### src/rtl/range_seq_driver.sv
// Bounded value-stream generator on a valid/ready interface: up/down/hold sweeps with
// wrap-around, finite or open-ended bursts, and optional periodic out-of-range beats.
module range_seq_driver #(
  parameter int              WIDTH      = 4,
  parameter int              LO         = 4,
  parameter int              HI         = 11,
  parameter logic [WIDTH-1:0] RESET_VAL = 4'b1101,
  parameter int              INJ_PERIOD = 0
) (
  input  logic             clk,
  input  logic             reset,
  input  logic             start,
  input  logic             stop,
  input  logic [1:0]       mode,
  input  logic [WIDTH-1:0] step,
  input  logic [15:0]      len,
  output logic [WIDTH-1:0] out_data,
  output logic             out_valid,
  input  logic             out_ready,
  output logic             in_range,
  output logic             busy,
  output logic             done,
  output logic [15:0]      beat_cnt,
  output logic [7:0]       inj_cnt
);

  localparam int               MAXV     = (1 << WIDTH) - 1;
  localparam bit               INJ_EN   = (INJ_PERIOD > 0) && !(LO == 0 && HI == MAXV);
  localparam logic [WIDTH-1:0] INJ_VAL  = WIDTH'((HI < MAXV) ? HI + 1 : LO - 1);
  localparam logic [15:0]      INJ_LAST = 16'(INJ_PERIOD - 1);
  localparam logic [WIDTH:0]   LO_X     = (WIDTH+1)'(LO);
  localparam logic [WIDTH:0]   HI_X     = (WIDTH+1)'(HI);

  typedef enum logic [1:0] {IDLE, RUN, DRAIN} state_t;

  state_t           state;
  logic [1:0]       mode_q;
  logic [WIDTH:0]   step_q;
  logic [15:0]      len_q;
  logic [WIDTH-1:0] seq_v;     // current regular sequence value
  logic             cur_inj;   // out_data is an injected beat
  logic [15:0]      reg_cnt;   // regular beats since last injection

  logic             beat, last_beat, inj_due;
  logic [WIDTH:0]   seq_x, sum, up_next, dn_next, next_x;
  logic [WIDTH-1:0] next_v, first_v;
  logic [15:0]      beat_inc, reg_inc;

  assign beat     = out_valid && out_ready;
  assign seq_x    = {1'b0, seq_v};
  assign sum      = seq_x + step_q;
  assign up_next  = (sum > HI_X) ? LO_X : sum;
  assign dn_next  = (seq_x < LO_X + step_q) ? HI_X : seq_x - step_q;
  assign next_x   = (mode_q == 2'b10) ? seq_x : (mode_q == 2'b01) ? dn_next : up_next;
  assign next_v   = WIDTH'(next_x);
  assign first_v  = (mode == 2'b01) ? WIDTH'(HI) : WIDTH'(LO);
  assign beat_inc = (beat_cnt == 16'hFFFF) ? beat_cnt : beat_cnt + 16'd1;
  assign reg_inc  = reg_cnt + 16'd1;
  assign inj_due  = INJ_EN && (reg_inc == INJ_LAST);
  assign last_beat = (len_q != 16'd0) && (beat_inc == len_q);

  assign in_range = out_valid && ({1'b0, out_data} >= LO_X) && ({1'b0, out_data} <= HI_X);
  assign busy     = (state != IDLE);

  always_ff @(posedge clk or posedge reset) begin
    if (reset) begin
      state     <= IDLE;
      mode_q    <= 2'b00;
      step_q    <= '0;
      len_q     <= '0;
      seq_v     <= '0;
      cur_inj   <= 1'b0;
      reg_cnt   <= '0;
      out_data  <= RESET_VAL;
      out_valid <= 1'b0;
      done      <= 1'b0;
      beat_cnt  <= '0;
      inj_cnt   <= '0;
    end else begin
      done <= 1'b0;
      case (state)
        IDLE: begin
          if (start) begin
            state     <= RUN;
            mode_q    <= mode;
            step_q    <= (step == '0) ? (WIDTH+1)'(1) : {1'b0, step};
            len_q     <= len;
            beat_cnt  <= '0;
            reg_cnt   <= '0;
            seq_v     <= first_v;
            out_valid <= 1'b1;
            if (INJ_EN && INJ_LAST == 16'd0) begin
              out_data <= INJ_VAL;
              cur_inj  <= 1'b1;
            end else begin
              out_data <= first_v;
              cur_inj  <= 1'b0;
            end
          end
        end
        RUN, DRAIN: begin
          if (beat) begin
            beat_cnt <= beat_inc;
            if (cur_inj && inj_cnt != 8'hFF) inj_cnt <= inj_cnt + 8'd1;
            if (last_beat || stop || state == DRAIN) begin
              state     <= IDLE;
              out_valid <= 1'b0;
              done      <= 1'b1;
            end else if (cur_inj) begin
              // the injected beat leaves the sequence where it was
              out_data <= seq_v;
              cur_inj  <= 1'b0;
              reg_cnt  <= '0;
            end else begin
              seq_v   <= next_v;
              reg_cnt <= reg_inc;
              if (inj_due) begin
                out_data <= INJ_VAL;
                cur_inj  <= 1'b1;
              end else begin
                out_data <= next_v;
              end
            end
          end else if (state == RUN && stop) begin
            state <= DRAIN;
          end
        end
        default: state <= IDLE;
      endcase
    end
  end

endmodule

### config.mk
export PLATFORM = asap7
export DESIGN_NAME = range_seq_driver
export DESIGN_NICKNAME = d
export VERILOG_FILES = /design/src/rtl/range_seq_driver.sv
export SDC_FILE = /design/constraint.sdc
export NUM_CORES = 1
export LEC_CHECK = 0
export BUFFER_PORTS_ARGS = -buffer_cell BUFx2_ASAP7_75t_R
export CAP_MARGIN = 20
export CORE_AREA = 3 3 21.2 12.4
export CORNER = BC
export CTS_CLUSTER_SIZE = 16
export DETAILED_ROUTE_END_ITERATION = 16
export DIE_AREA = 0 0 24.2 15.4
export GPL_TIMING_DRIVEN = 0
export MAX_ROUTING_LAYER = M5
export PLACE_DENSITY = 0.55
export RECOVER_POWER = 25
export SYNTH_ARGS = -nofsm -noshare
export SYNTH_HDL_FRONTEND = slang
export SYNTH_SLANG_ARGS = --single-unit
### constraint.sdc
# times in ps, capacitances in fF
create_clock -name clk -period 566 [get_ports clk]
set_clock_uncertainty 15 [all_clocks]
set_input_delay 56.6 -clock clk [delete_from_list [all_inputs] [get_ports clk]]
set_output_delay 56.6 -clock clk [all_outputs]
set_load 5 [all_outputs]
==> results by group <==
Yosys
  • Post-synthesis average cell area: between 0.1 and 0.15 µm²
  • Number of synthesized register bits: 49
  • Post-Syn Area: ~49 µm²
  • Share of flip-flops with an asynchronous set or reset: 1.00
  • Synth unique cells: 38
  • Ys flop type: DFFASRHQNx1
  • Seq/Total Area, Yosys: 0.379
  • Synth Warn #: 1
  • Post-synthesis cell count: 357

Routing
  • DRT Pass-1 Iters: 4
  • DRT M2 WL: 456 µm
  • M4 WL: approximately 80 µm
  • DR WL M3: 600 µm
  • Via count: 3,601
  • Avg WL per Cell: 2.27 µm
  • Via density: 6.69
  • Iter 0 DRT Violations: 65
  • Final ANT Viol Nets: 0
  • # DRC: 0
  • Routed WL: 1220 µm

Die
  • Die footprint: ~370 µm²
  • # rows: 33
  • Die Y: around 15 µm
  • Die X: 24.2 µm
  • Number of top-level pins: 59
  • Initial Utilization: 0.303
  • Core Region: 162 µm²

Timing
  • Fmax: about 3000 MHz
  • Crit share post-route: 0.598
  • Final setup vio count: 0
  • Final Hold Vio Count: 0
  • Fin Hold WS: between 8 and 9 ps
  • Setup_tns: 0 ps
  • RSZ-0062 raised after global routing: false
  • Minimum clock period: 339 ps
  • Max-slew violations: 0
  • Slew headroom: 0.742
  • Slew @ Worst Pin: 82.4 ps

Finish
  • Share of cells above drive strength 1: 0.375
  • Final #Nets: 503
  • # diodes: 0
  • Layout area overhead: 18.3%

Place
  • Routability cong.: 0.576
  • Dpl hpwl: about 1000 µm
  • Port bufs: 50

Power
  • Sw Pwr: about 0.00038 W
  • Maximum VDD drop: 2.75 mV
  • Overall Power: between 0.0008 and 0.0009 W
  • PwrDens: 14,600 nW/µm²
  • Internal power: 0.000472 W
  • Sequential Power Share: 0.298
  • Logic pwr share: 0.611
  • Sw Ratio: 0.443
  • Clock power share: 0.091
  • P_leak: 31.7 nW

CTS
  • Root buffer cell: BUFx4
  • Clock tree from TritonCTS: done
  • Post-CTS Hold Fix Bufs: 0
  • CTS buffer count: 5
  • # resized after CTS: 0
  • H-tree levels: 2
  • Post-CTS Setup Inserts: 0
  • Skew-Pair Late Insertion Delay: 45 ps
  • Worst-path clk slew: 23 ps
  • Clock Path Buffers: 2
  • CTS sink cnt: 49

Global route
  • Grt ovf: 0
  • Largest net degree at the start of global routing: 22
  • Vias in the first global route: 3,363
  • Total GRT Usage: 0.0510
  • Wire length of the first global-routing pass: 1860 µm

Setup path
  • CP Capture Type: flip-flop
  • Crit-path max FO: 10
  • Worst path required time: ~580 ps
  • Worst Setup Path Type: flip-flop to flip-flop
  • Worst path arrival time: 357 ps
  • Critical Path Source Type: flip-flop

Run status
  • Status: completed

Hold path
  • HP Class: primary input to flip-flop

Job
  • Count of maximum capacitance violations: 0
layout make-up:
type,count,area (µm²)
Tie cell,57,2.49
Inverter,41,1.81
Clock inverter,2,0.160
Multi-Input combinational cell,241,26.4
Tap cell,66,1.92
Buffer,24,2.06
Timing Repair Buffer,52,3.79
Clock buffer,6,0.685
Sequential cell,49,18.6
Fill cell,857,104
state kept, by name, summed over array words and instances (netlist names):
name,flops
beat_cnt,16
len_q,16
out_data,4
step_q,4
seq_v,3
mode_q,2
state,2
done,1
out_valid,1
critical path, stage by stage (launching register included):
cell,delay [ps]
DFFASRHQNx1,59
OR4x1,31
BUFx2,25
OR4x1,33
BUFx6f,18
AND2x2,18
XNOR2x2,20
AND5x1,31
AND4x2,36
OR3x1,17
OA22x2,16
metrics by stage:
stage	cells	worst slack [ps]	instance area, µm²	utilization
after floorplan	412	252	51.4	-
after global placement	528	235	56.9	0.352
after detailed placement	530	234	57.5	0.355
after CTS	538	231	58.3	0.361
after global routing	538	221	57.9	0.358
final	538	227	57.9	0.358
power groups by stage:
| stage | combinational [W] | clock, W | sequential [W] |
|---|---|---|---|
| floorplan | 0.000451 | 0 | 0.000250 |
| global placement | 0.000519 | 0 | 0.000257 |
| detailed placement | 0.000522 | 0 | 0.000257 |
| CTS | 0.000523 | 0.0000787 | 0.000253 |
| global route | 0.000545 | 0.0000819 | 0.000258 |
| finish | 0.000518 | 0.0000769 | 0.000252 |
cells in the final DEF (no fill, tap or decap), types with 3 or more instances in the layout:
| cell type | synthesis | routed |
|---|---|---|
| AND3x1 | 10 | 10 |
| BUFx2 | 19 | 71 |
| OA211x2 | 8 | 8 |
| BUFx4 | 0 | 5 |
| OR2x2 | 10 | 10 |
| NOR2x1 | 9 | 9 |
| DFFASRHQNx1 | 49 | 49 |
| FAx1 | 5 | 5 |
| AND2x2 | 11 | 11 |
| BUFx6f | 4 | 4 |
| OR4x1 | 7 | 7 |
| NOR3x1 | 3 | 3 |
| TIEHIx1 | 1 | 49 |
| TIELOx1 | 1 | 8 |
| OA21x2 | 35 | 35 |
| AO21x1 | 14 | 14 |
| OAI21x1 | 26 | 26 |
| AND4x1 | 3 | 3 |
| XNOR2x2 | 13 | 13 |
| NAND2x1 | 25 | 25 |
| OA22x2 | 3 | 3 |
| OR3x1 | 28 | 28 |
| XOR2x2 | 5 | 5 |
| AOI21x1 | 7 | 7 |
| INVx1 | 40 | 40 |
worst paths after layout:
kind	startpoint	endpoint	slack, ps	cells past startpoint
max in group asynchronous	reset	beat_cnt[3]	455	3
setup reg to reg	beat_cnt[5]	out_data[0]	227	10
hold / removal	len[2]	len_q[2]	8	2
min in group asynchronous	reset	done	10	2
setup / recovery	beat_cnt[5]	out_data[0]	227	10
hold reg to reg	beat_cnt[15]	beat_cnt[15]	29	1
logic make-up (layout without fill, tap and decap cells):
kind of cell | after synthesis | count (layout) | share of synthesized area
buffers and inverters | 65 | 125 | 0.0789
AND/OR/NAND/NOR | 113 | 113 | 0.218
other | 2 | 57 | 0.00179
AO/OA/AOI/OAI | 101 | 101 | 0.230
flip-flops | 49 | 49 | 0.379
adder cells (fa/ha/maj) | 7 | 7 | 0.0262
XOR/XNOR | 20 | 20 | 0.0661
cell usage after synthesis (3+ instances only):
master        n  area share
AO21x1       14       0.025
AND2x2       11       0.020
OR3x1        28       0.050
XOR2x2        5       0.016
OAI21x1      26       0.062
AND3x1       10       0.018
BUFx2        19       0.028
OA22x2        3      0.0089
OR2x2        10       0.018
NOR3x1        3      0.0098
NAND2x1      25       0.045
BUFx6f        4       0.012
OA211x2       8       0.019
FAx1          5       0.021
XNOR2x2      13       0.043
DFFASRHQNx1  49        0.38
INVx1        40       0.036
NOR2x1        9       0.016
AND4x1        3      0.0063
OA21x2       35       0.073
OR4x1         7       0.015
AOI21x1       7       0.017
per-layer routing:
layer	track usage	vias to the layer above	part of all wire
M6	-	0	0
M7	-	-	0
M2	0.0800	2013	0.37
M5	0.0177	0	0.070
M1	-	1365	-
M3	0.0801	160	0.49
M4	0.0126	63	0.065
(Power assumes the default switching activity.)
